[config.mk]
export PLATFORM = asap7
export DESIGN_NAME = xu0_bprm_seq_flat
export DESIGN_NICKNAME = d
export VERILOG_FILES = /design/src/rtl/xu0_bprm_seq_if.sv /design/src/rtl/xu0_bprm_seq.sv /design/src/flat_wrapper.sv
export SDC_FILE = /design/constraint.sdc
export NUM_CORES = 1
export LEC_CHECK = 0
export BUFFER_PORTS_ARGS = -buffer_cell BUFx3_ASAP7_75t_R
export CAP_MARGIN = 20
export CORE_ASPECT_RATIO = 0.7
export CORE_UTILIZATION = 55
export CORNER = TC
export DETAILED_ROUTE_END_ITERATION = 8
export PLACE_DENSITY = 0.86
export SLEW_MARGIN = 20
export SYNTH_ARGS = -nofsm -noshare
export SYNTH_HDL_FRONTEND = slang
export SYNTH_SLANG_ARGS = --single-unit
[constraint.sdc]
# times in ps, capacitances in fF
create_clock -name clk -period 380 [get_ports clk]
set_input_delay 38 -clock clk [delete_from_list [all_inputs] [get_ports clk]]
set_output_delay 38 -clock clk [all_outputs]
set_load 5 [all_outputs]
[src/rtl/xu0_bprm_seq_if.sv]
// Issue/writeback handshake bundle for the bpermd sequencer.
// The master side is the XU0 issue/writeback logic; the slave side is the sequencer.
interface xu0_bprm_seq_if #(
  parameter int ITAG_W = 7
);
  logic              req_val;
  logic              req_rdy;
  logic [0:63]       req_rs;
  logic [0:63]       req_rb;
  logic [0:ITAG_W-1] req_itag;

  logic              rslt_val;
  logic              rslt_rdy;
  logic [0:63]       rslt_data;
  logic [0:ITAG_W-1] rslt_itag;

  modport master (
    output req_val, req_rs, req_rb, req_itag, rslt_rdy,
    input  req_rdy, rslt_val, rslt_data, rslt_itag
  );

  modport slave (
    input  req_val, req_rs, req_rb, req_itag, rslt_rdy,
    output req_rdy, rslt_val, rslt_data, rslt_itag
  );
endinterface

[src/rtl/xu0_bprm_seq.sv]
// Multi-cycle bpermd sequencer: walks the 8 index bytes of RS through one shared bit-permute unit.
// Optional macro XU0_BPRM_SEQ_B2B_EN lets a new op be accepted while the previous result drains.
module xu0_bprm_seq #(
  parameter int ITAG_W = 7
) (
  input  logic        clk,
  input  logic        rst,
  input  logic        flush,
  xu0_bprm_seq_if.slave bus,
  output logic [0:63] bprm_a,
  output logic [0:7]  bprm_s,
  input  logic        bprm_y
);

  typedef enum logic [1:0] {
    IDLE = 2'd0,
    RUN  = 2'd1,
    DONE = 2'd2
  } state_t;

  state_t            state_reg;
  logic [0:2]        cnt_reg;
  logic [0:63]       rs_q;
  logic [0:63]       rb_q;
  logic [0:ITAG_W-1] itag_q;
  logic [0:7]        res_q;

  logic              rslt_val_reg;
  logic [0:63]       rslt_data_reg;
  logic [0:ITAG_W-1] rslt_itag_reg;

  logic              rdy_raw;
  logic              accept;

`ifdef XU0_BPRM_SEQ_B2B_EN
  // A draining result frees the sequencer in the same cycle, so the next op can start.
  assign rdy_raw = (state_reg == IDLE) | ((state_reg == DONE) & bus.rslt_rdy);
`else
  assign rdy_raw = (state_reg == IDLE);
`endif

  assign bus.req_rdy = rdy_raw & ~flush;
  assign accept      = bus.req_val & bus.req_rdy;

  // Permute unit inputs come straight from the latched operands, forced to zero outside RUN.
  assign bprm_a = (state_reg == RUN) ? rb_q : '0;
  assign bprm_s = (state_reg == RUN) ? rs_q[{cnt_reg, 3'b000} +: 8] : '0;

  assign bus.rslt_val  = rslt_val_reg;
  assign bus.rslt_data = rslt_data_reg;
  assign bus.rslt_itag = rslt_itag_reg;

  always_ff @(posedge clk) begin
    if (rst) begin
      state_reg     <= IDLE;
      cnt_reg       <= '0;
      rs_q          <= '0;
      rb_q          <= '0;
      itag_q        <= '0;
      res_q         <= '0;
      rslt_val_reg  <= 1'b0;
      rslt_data_reg <= '0;
      rslt_itag_reg <= '0;
    end else if (flush) begin
      // Flush abandons whatever is in flight, including a result being handed over this cycle.
      state_reg     <= IDLE;
      cnt_reg       <= '0;
      rslt_val_reg  <= 1'b0;
      rslt_data_reg <= '0;
      rslt_itag_reg <= '0;
    end else begin
      case (state_reg)
        IDLE: begin
          if (accept) begin
            rs_q      <= bus.req_rs;
            rb_q      <= bus.req_rb;
            itag_q    <= bus.req_itag;
            cnt_reg   <= '0;
            res_q     <= '0;
            state_reg <= RUN;
          end
        end

        RUN: begin
          res_q[cnt_reg] <= bprm_y;
          cnt_reg        <= cnt_reg + 3'd1;
          if (cnt_reg == 3'd7) begin
            // Last bit is taken directly from the unit so the result is ready on entering DONE.
            state_reg     <= DONE;
            rslt_val_reg  <= 1'b1;
            rslt_data_reg <= {56'b0, res_q[0:6], bprm_y};
            rslt_itag_reg <= itag_q;
          end
        end

        DONE: begin
          if (bus.rslt_rdy) begin
            rslt_val_reg  <= 1'b0;
            rslt_data_reg <= '0;
            rslt_itag_reg <= '0;
            if (accept) begin
              rs_q      <= bus.req_rs;
              rb_q      <= bus.req_rb;
              itag_q    <= bus.req_itag;
              cnt_reg   <= '0;
              res_q     <= '0;
              state_reg <= RUN;
            end else begin
              state_reg <= IDLE;
            end
          end
        end

        default: begin
          state_reg <= IDLE;
          cnt_reg   <= '0;
        end
      endcase
    end
  end

endmodule

[src/flat_wrapper.sv]
// flat-port wrapper written by rule: the top's interface ports become plain ports
module xu0_bprm_seq_flat 
#(
  parameter int ITAG_W = 7
)
  (clk, rst, flush, bprm_a, bprm_s, bprm_y, bus_req_val, bus_req_rs, bus_req_rb, bus_req_itag, bus_rslt_rdy, bus_req_rdy, bus_rslt_val, bus_rslt_data, bus_rslt_itag);
  xu0_bprm_seq_if #(.ITAG_W(ITAG_W)) bus_i ();
  input  logic clk;
  input  logic rst;
  input  logic flush;
  output logic [0:63] bprm_a;
  output logic [0:7] bprm_s;
  input  logic bprm_y;
  input wire logic [$bits(bus_i.req_val)-1:0] bus_req_val;
  input wire logic [$bits(bus_i.req_rs)-1:0] bus_req_rs;
  input wire logic [$bits(bus_i.req_rb)-1:0] bus_req_rb;
  input wire logic [$bits(bus_i.req_itag)-1:0] bus_req_itag;
  input wire logic [$bits(bus_i.rslt_rdy)-1:0] bus_rslt_rdy;
  output wire logic [$bits(bus_i.req_rdy)-1:0] bus_req_rdy;
  output wire logic [$bits(bus_i.rslt_val)-1:0] bus_rslt_val;
  output wire logic [$bits(bus_i.rslt_data)-1:0] bus_rslt_data;
  output wire logic [$bits(bus_i.rslt_itag)-1:0] bus_rslt_itag;
  assign bus_i.req_val = bus_req_val;
  assign bus_i.req_rs = bus_req_rs;
  assign bus_i.req_rb = bus_req_rb;
  assign bus_i.req_itag = bus_req_itag;
  assign bus_i.rslt_rdy = bus_rslt_rdy;
  assign bus_req_rdy = bus_i.req_rdy;
  assign bus_rslt_val = bus_i.rslt_val;
  assign bus_rslt_data = bus_i.rslt_data;
  assign bus_rslt_itag = bus_i.rslt_itag;
  xu0_bprm_seq #(.ITAG_W(ITAG_W)) u_core (.clk(clk), .rst(rst), .flush(flush), .bus(bus_i), .bprm_a(bprm_a), .bprm_s(bprm_s), .bprm_y(bprm_y));
endmodule
* Yosys cells after proc, flatten, opt, wreduce, memory -nomap -nowiden
Index checks and enable logic that the tools add are counted. Widths: inputs -> output; s select.
Operators by class: shift-type cells 1, add/sub/neg operators 1, reduce and logical (&&, ||, !) cells 10, eq/ne operators 6, order comparisons 2, muxes and demuxes 34, bitwise gates (word level) 5
Operators by type and width (count):
- $mux 64 | 7
- $pmux 64 s2 | 3
- $shiftx 64x7->65 | 1
- $mux 7 | 4
- $pmux 7 s2 | 2
- $mux 8 | 3
- $pmux 8 s3 | 1
- $reduce_and 3->1 | 4
- $pmux 3 s3 | 1
- $bwmux 8 | 1
- $not 6->7 | 1
- $mux 2 | 3
- $mux 3 | 2
- $ne 2x2->1 const B | 3
- $pmux 2 s3 | 1
- $ge 4x4->1 const B | 1
- $lt 4x1->1 const B | 1
- $mux 1 | 4
- $not 3->4 | 1
- $reduce_bool 2->1 | 2
- $add 3x1->3 const B | 1
- $demux 1 s3 | 1
- $eq 3x3->1 const B | 1
- $reduce_bool 3->1 | 1
- other kinds (8) | 9
Storage, ports and cells: flip-flop bits (word level) 220, word-level logic and storage cells 68, input bits 141, output and inout port bits 145

* Longest topological paths before layout
Gate-level depths: netlist of run 1.
depth in word-level cells 7, mapped depth 7, mapped depth without buffers 4

* Least setup slack after synthesis of run 1
Ideal clock, no wire load.
kind reg-to-output, start register u_core.cnt_reg[1] (netlist bit), end output port bprm_s[1] (netlist bit), slack 121.6 ps, required time 342.0 ps, data arrival time 220.4 ps, stages on the path, launching flop included 7, path buffers 2, cells stage by stage DFFHQNx1 BUFx3 INVx1 BUFx2 OA211x2 OR3x1 AND3x1
On the way: longest elaborated chain between the ends 3
RTL lines:
- from (decl) | line xu0_bprm_seq.sv:22 | logic [0:2] cnt_reg;
- from (signal assigned) | line xu0_bprm_seq.sv:86 | cnt_reg <= cnt_reg + 3'd1;
- $not 6->7 (implied by the code) | line xu0_bprm_seq.sv:47 | assign bprm_s = (state_reg == RUN) ? rs_q[{cnt_reg, 3'b000} +: 8] : '0;
- $shiftx 64x7->65 | line xu0_bprm_seq.sv:47
- $mux 8 | line xu0_bprm_seq.sv:47
- to (decl) | line flat_wrapper.sv:12 | output logic [0:7] bprm_s;
Every way passes these cells.

* Worst setup path after layout of run 1
start register u_core.state_reg[0], end register u_core.rs_q[1] (netlist bit)
On the way: longest elaborated chain between the ends 6, elaborated cells between the ends (all ways) 10, classes of those cells 2 x eq/ne; 3 x mux; 2 x bitwise; 3 x reduce/logical
RTL lines:
- from (decl) | line xu0_bprm_seq.sv:21 | state_t state_reg;
- from (signal assigned) | line xu0_bprm_seq.sv:55 | state_reg <= IDLE;
- from (signal assigned) | line xu0_bprm_seq.sv:66 | state_reg <= IDLE;
- from (signal assigned) | line xu0_bprm_seq.sv:80 | state_reg <= RUN;
- $logic_not 2->1 | line xu0_bprm_seq.sv:39, xu0_bprm_seq.sv:72
- $and 1x1->1 | line xu0_bprm_seq.sv:42 | assign bus.req_rdy = rdy_raw & ~flush;
- $and 1x1->1 | line xu0_bprm_seq.sv:43 | assign accept = bus.req_val & bus.req_rdy;
- $mux 64 (2 in a row)
- $pmux 64 s2 | line xu0_bprm_seq.sv:72 | case (state_reg)
- to (signal assigned) | line xu0_bprm_seq.sv:75 | rs_q <= bus.req_rs;
- to (signal assigned) | line xu0_bprm_seq.sv:102 | rs_q <= bus.req_rs;
- to (decl) | line xu0_bprm_seq.sv:23 | logic [0:63] rs_q;
Parallel ways exist; a longest one is shown, timed or not. The select of a mux whose other input is x is not followed. A chain may end at the register's enable or synchronous reset.

==> results of run 1 <==
[through the flow]
stage	instance area, um^2	TNS (ps)
finish	155	-1749
global route	155	0
CTS	152	0
detailed placement	129	0
global placement	129	0
floorplan	115	0
[synthesized netlist by cell type, types with 3 or more instances]
cell	count
AND2x2_ASAP7_75t_R	26
AND3x1_ASAP7_75t_R	25
AND4x1_ASAP7_75t_R	3
AO21x1_ASAP7_75t_R	22
AO221x1_ASAP7_75t_R	4
AO32x1_ASAP7_75t_R	13
AOI211x1_ASAP7_75t_R	6
AOI21x1_ASAP7_75t_R	4
AOI22x1_ASAP7_75t_R	4
BUFx2_ASAP7_75t_R	105
BUFx3_ASAP7_75t_R	11
BUFx6f_ASAP7_75t_R	15
DFFHQNx1_ASAP7_75t_R	163
INVx1_ASAP7_75t_R	39
NAND2x1_ASAP7_75t_R	152
NOR2x1_ASAP7_75t_R	79
OA211x2_ASAP7_75t_R	150
OA21x2_ASAP7_75t_R	4
OAI21x1_ASAP7_75t_R	7
OR2x2_ASAP7_75t_R	5
OR3x1_ASAP7_75t_R	7
OR4x1_ASAP7_75t_R	3
[cell type report]
class	instances	area [um^2]	share of cell area
clock buffer	23	4.88	0.0315
multi-input combinational	520	52.1	0.336
sequential	163	47.6	0.307
tie	56	2.45	0.0158
timing repair buffer	518	42.3	0.273
tap	86	2.51	0.0162
clock inverter	9	1.53	0.00986
inverter	40	1.82	0.0117
[cells by family after synthesis]
group                  count (synthesis)
other                                  1
AND/OR/NAND/NOR                      302
buffers and inverters                172
XOR/XNOR                               1
flip-flops                           163
AO/OA/AOI/OAI                        217
[how the worst max path moves through the flow]
stage	start	end	cells after the start
6_report	u_core.state_reg[0]	u_core.rs_q[1]	4
5_1_grt	u_core.cnt_reg[2]	bprm_s[2]	6
4_1_cts	u_core.cnt_reg[2]	bprm_s[1]	6
3_5_place_dp	u_core.state_reg[0]	u_core.itag_q[2]	5
3_3_place_gp	u_core.state_reg[0]	u_core.cnt_reg[0]	5
2_1_floorplan	u_core.cnt_reg[1]	bprm_s[1]	6
[power by group through the flow]
stage,combinational (W),sequential [W],clock [W]
2_1_floorplan,0.000147,0.000583,0
3_3_place_gp,0.000175,0.000585,0
5_1_grt,0.000241,0.000570,0.000512
4_1_cts,0.000218,0.000569,0.000495
3_5_place_dp,0.000176,0.000585,0
6_report,0.000234,0.000570,0.000493
[layer usage]
layer | vias up | global-route usage | part of all wire
M3 | 835 | 0.250 | 0.47
M6 | 0 | 0 | 0
M2 | 4999 | 0.293 | 0.34
M4 | 184 | 0.0513 | 0.13
M7 | - | 0 | 0
M1 | 3732 | - | -
M5 | 0 | 0.0456 | 0.053
[worst max-delay path: stages (launching register included)]
cell and delay (ps):
DFFHQNx2_ASAP7_75t_R 78, INVx3_ASAP7_75t_R 22, OR4x1_ASAP7_75t_R 57, BUFx24_ASAP7_75t_R 41, OA211x2_ASAP7_75t_R 101
[layout by cell type, fill, tap and decap left out, drive strengths merged, types with 5 or more instances in the layout]
cell,count
AND2,27
DFFHQN,163
NOR2,79
OR3,7
INV,46
OAI21,7
OR2,5
OA211,150
NAND2,153
AO32,13
AO21,22
BUF,541
AOI211,6
TIELO,56
AND3,25
[what timing repair did]
action / 4_1_cts / 5_1_grt
hold endpoints to repair: 141 / 32
endpoints found under the setup margin: 8 / 11
hold buffers: 229 / 45
resized for setup: 2 / 4
==> implementation parameters, run 1 <==
Parameter                              Value

Finish
  Synthesis-to-layout area growth    38.2%
  Filler instances    734
  Number of antenna cells inserted    0
  Final design utilization    0.786
  Number of cells in the finished layout apart from fillers    1415
  # nets final    1457
  Fraction of layout instances using a drive strength above 1    0.563

Yosys
  Dominant cells by area after synthesis    DFFHQNx1_ASAP7_75t_R 42%, OA211x2_ASAP7_75t_R 16%, NAND2x1_ASAP7_75t_R 12%
  Post-synth top area cell    DFFHQNx1_ASAP7_75t_R
  Total number of yosys warnings    1
  Synth cell types    30
  Mapped Area    112 um^2
  Top cell type's share of synthesized area    0.423
  Compound-gate portion of the synthesized area    0.225
  Largest family of logic cells by synthesized area    simple AND/OR/NAND/NOR gates
  Mean instance size in the synthesized netlist    0.131 um^2
  Gate Count Post-Synth    856
  Synth Register Bits    163
  Top FF cell, synth    DFFHQNx1_ASAP7_75t_R
  Simple-gate portion of the synthesized area    0.237
  Register area share after synthesis    0.423
  Share of flip-flops with an asynchronous set or reset    0
  Adder and majority cell fraction of the synthesized area    0
  Xor/xnor share of the synthesized area    0.00143

Clock tree
  Library cell used as clock root buffer    BUFx4_ASAP7_75t_R
  CTS buffer count    17
  Clock tree from TritonCTS    built
  Source-to-sink clock delay at the later pin of the worst-skew pair    85 ps
  Post-CTS setup repair buffer count    0
  Clk pin slew, worst setup/hold paths    18 ps
  CTS max path bufs    2
  Number of H-tree levels    4
  CTS sink cnt    163

Timing
  Rel. slew slack    -0.322
  Final setup violating endpoints    40
  Count of final hold-check violations    0
  Final setup slack of the worst path    -63.7 ps
  Final Cycle Share    1.17
  Maximum achievable frequency    2.25 GHz
  Slew of the pin with the lowest slew margin    423 ps
  Unrepaired setup endpoints after global routing    no
  Post-layout min period    444 ps
  Fin Clk Skew    4.91 ps
  Number of pins exceeding their max-slew limit in the final report    71
  Worst hold slack    5.10 ps

Detailed routing
  Post-route DRC violation count    0
  M2 WL    1020 um
  Mean routed wirelength per cell    2.09 um
  Starting DRC count in detailed routing    275
  Pre-Repair DR Iteration Count    7
  Detail Route M4 WL    387 um
  Routed via count    9750
  Count of antenna-violating nets left after detailed routing    0
  Drt via density    6.89
  M3 Routed Length    1390 um
  Sum of routed wire length over all layers    2960 um

Power
  Switch share    0.261
  Static Leakage    147 nW
  Sequential Power Share    0.439
  Power per standard cell area    8350 mW/mm^2
  Share of power burned in combinational logic    0.181
  Power share of the clock group    0.380
  Switching power summed over all nets    0.000339 W
  Peak supply drop    0.00407 V
  Internal power consumption    0.000957 W
  Power, Total    0.00130 W

Setup path
  Critical-path maximum fanout    140
  R2r endpoint    u_core.rs_q[1]
  Register-to-register setup slack    -64 ps
  Classification of the worst setup path    register to register
  R2r startpoint    u_core.state_reg[0]
  Worst-case reg-to-reg path depth    4
  Crit path capture type    register
  Arrival time at the worst endpoint    517 ps
  Data required, critical path    453 ps
  Category of the worst setup path launch point    register

Global routing
  Global routing usage summed across all routing layers    0.130
  Remaining global-route overflow    0
  Wire length of the first global-routing pass    4500 um
  Pin count of the biggest net entering global routing    141
  Number of global-route vias before repair    8942

Die
  Chip Width    19.1 um
  FP Rows    43
  Core region area    197 um^2
  Die area    266 um^2
  Count of boundary I/O pins    286
  Initial Utilization    0.569
  Die H    14.0 um

Placement
  Port-buffer cells    229
  Post-DP HPWL    1770 um
  Routability Congestion    0.577
  Place WS    70.5 ps
  Cell count after placement    1109

Worst hold path
  Terminating pin of the worst hold path    u_core.res_q[6]
  Tightest Hold Check Type    primary input to register
  Depth of the worst hold-timing path    4
  Startpoint of the lowest-slack hold path    rst

Outcome
  Violations in the final reports    max-slew violations, negative setup slack
  Run status    finished, violations left

Run
  Count of max-cap constraint violations    0
(Power assumes the default switching activity.)
==> inputs of run 2 (changes only) <==
--- a/config.mk
+++ b/config.mk
@@ -8,10 +8,10 @@
 export BUFFER_PORTS_ARGS = -buffer_cell BUFx3_ASAP7_75t_R
 export CAP_MARGIN = 20
 export CORE_ASPECT_RATIO = 0.7
-export CORE_UTILIZATION = 55
+export CORE_UTILIZATION = 56
 export CORNER = TC
 export DETAILED_ROUTE_END_ITERATION = 8
-export PLACE_DENSITY = 0.86
+export PLACE_DENSITY = 0.87
 export SLEW_MARGIN = 20
 export SYNTH_ARGS = -nofsm -noshare
 export SYNTH_HDL_FRONTEND = slang
==> run 2 against run 1 <==
  * Register-to-register slack improved by 77 ps
  * Worst setup slack gained 72 ps
  * Die area down 1.6%
  * Non-clock buffer count fell by 1
  * The run now ends clean
  * Count of clock-buffer cells in the layout decreased by 1
  * First-iteration DRC count grew 31%
==> implementation parameters, run 2 (synthesized netlist as in run 1, its figures left out) <==
Parameter                              Value

Worst hold path
  Startpoint of the lowest-slack hold path    rst
  Depth of the worst hold-timing path    4
  Terminating pin of the worst hold path    u_core.res_q[2]
  Tightest Hold Check Type    primary input to register

Timing
  Worst hold slack    6.84 ps
  Rel. slew slack    0.285
  Count of final hold-check violations    0
  Fin Clk Skew    6.05 ps
  Post-layout min period    371 ps
  Maximum achievable frequency    2.69 GHz
  Slew of the pin with the lowest slew margin    229 ps
  Number of pins exceeding their max-slew limit in the final report    0
  Final Cycle Share    0.977
  Final setup violating endpoints    0
  Final setup slack of the worst path    8.76 ps

Setup path
  Critical-path cell with the highest stage delay    DFFHQNx2_ASAP7_75t_R
  R2r endpoint    u_core.rs_q[47]
  Data required, critical path    342 ps
  Classification of the worst setup path    register to output pin
  Crit path largest cell delay    65 ps
  Register-to-register setup slack    13 ps
  Worst-case reg-to-reg path depth    5
  Arrival time at the worst endpoint    333 ps
  R2r startpoint    u_core.state_reg[1]
  Crit path capture type    output pin
  Category of the worst setup path launch point    register
  Cell-by-cell trace of the critical path    BUFx10, AND2x2, AO21x1, AO221x1, AOI21x1, BUFx3
  Critical-path maximum fanout    51

Die
  Core region area    196 um^2
  FP Rows    43
  Die H    13.8 um
  Initial Utilization    0.574
  Die area    262 um^2
  Count of boundary I/O pins    286
  Chip Width    18.9 um

Clock tree
  Source-to-sink clock delay at the later pin of the worst-skew pair    87 ps
  CTS sink cnt    163
  Library cell used as clock root buffer    BUFx4_ASAP7_75t_R
  CTS buffer count    17
  Clk pin slew, worst setup/hold paths    18 ps
  Number of H-tree levels    4
  CTS max path bufs    2
  Clock tree from TritonCTS    built
  Post-CTS setup repair buffer count    0

Finish
  Filler instances    754
  Fraction of layout instances using a drive strength above 1    0.563
  Commonest non-fill, non-tap cell in the layout    BUFx2_ASAP7_75t_R
  # nets final    1456
  Synthesis-to-layout area growth    38.8%
  Commonest cells after routing, fill and taps aside    274 x BUFx2_ASAP7_75t_R, 235 x BUFx3_ASAP7_75t_R, 159 x DFFHQNx1_ASAP7_75t_R, 151 x NAND2x1_ASAP7_75t_R, 150 x OA211x2_ASAP7_75t_R
  Number of antenna cells inserted    0

Detailed routing
  Pre-Repair DR Iteration Count    4
  Routed via count    9963
  Mean routed wirelength per cell    2.18 um
  Sum of routed wire length over all layers    3080 um
  Post-route DRC violation count    0
  Drt via density    7.05
  Count of antenna-violating nets left after detailed routing    0
  Starting DRC count in detailed routing    360

Global routing
  Number of global-route vias before repair    8815
  Global routing usage summed across all routing layers    0.131
  Pin count of the biggest net entering global routing    153
  Remaining global-route overflow    0
  Wire length of the first global-routing pass    4470 um

Power
  Peak supply drop    0.00510 V
  Static Leakage    148 nW
  Power per standard cell area    8440 mW/mm^2

Placement
  Routability Congestion    0.571
  Place WS    67.7 ps
  Post-DP HPWL    1770 um
  Port-buffer cells    229

Run
  Count of max-cap constraint violations    0

Outcome
  Run status    complete, no violations
run 2: cell types whose count changed in the layout (fill, tap and decap cells not counted), moves of 2 or more:
cell / delta
INVx6_ASAP7_75t_R: +2
INVx5_ASAP7_75t_R: -2
BUFx10_ASAP7_75t_R: +3
BUFx6f_ASAP7_75t_R: -2
BUFx3_ASAP7_75t_R: -2
CKINVDCx6p67_ASAP7_75t_R: +3
run 2: layer usage:
metal / vias to the layer above / share of wire / track usage / routed length [um]
M1: 3730 / - / - / -
M2: 5151 / 0.34 / 0.297 / 1050
M3: 904 / 0.48 / 0.258 / 1490
M4: 176 / 0.13 / 0.0483 / 392
M5: 2 / 0.046 / 0.0379 / 140
M6: 0 / 0 / 0 / 0
M7: - / 0 / 0 / 0
run 2: final cells by class:
| cell class | count | area [um^2] | share of cell area |
|---|---|---|---|
| tie cells | 56 | 2.45 | 0.0157 |
| multi-input cells | 520 | 52.1 | 0.334 |
| inverters | 40 | 1.82 | 0.0117 |
| well taps | 86 | 2.51 | 0.0161 |
| clock buffers | 22 | 4.86 | 0.0311 |
| repair buffers | 517 | 42.4 | 0.272 |
| clock inverters | 10 | 2.22 | 0.0142 |
| flip-flops and latches | 163 | 47.6 | 0.305 |
run 2: through the flow:
stage	area (um^2)	TNS, ps	cells	util	power, W
6_report	156	0	1414	0.797	0.00132
5_1_grt	156	-0.901	1414	0.797	0.00134
4_1_cts	152	0	1366	0.779	0.00130
3_5_place_dp	129	0	1108	0.658	0.000762
3_3_place_gp	129	0	1108	0.658	0.000760
2_1_floorplan	115	0	911	-	0.000730
run 2: worst max-delay path by stage:
stage,start,endpoint,slack [ps],depth (start not counted)
after global routing,u_core.state_reg[1],u_core.rs_q[43],-0.9,5
after floorplan,u_core.cnt_reg[1],bprm_s[1],122,6
after CTS,u_core.cnt_reg[1],bprm_s[4],9,5
after detailed placement,u_core.state_reg[0],u_core.cnt_reg[0],68,5
final,u_core.cnt_reg[2],bprm_s[2],9,6
after global placement,u_core.state_reg[0],u_core.cnt_reg[0],68,5
run 2: critical path: cells and delay by family (launching register included):
family / cells / cell delay, ps
AOI/OAI and AO/OA: 3 / 74
and+or+nand+nor: 1 / 34
DFF: 1 / 65
buffers and inverters: 2 / 62
run 2: timing repair:
action	in CTS	in global routing
hold buffers	226	48
resized for setup	4	4
setup endpoints to repair	62	47
endpoints found under the hold margin	140	49
run 2: power breakdown:
part | switching [W] | total (W) | internal [W]
clock network | 0.000225 | 0.000513 | 0.000288
logic | 0.000105 | 0.000234 | 0.000129
registers | 0.0000248 | 0.000569 | 0.000545
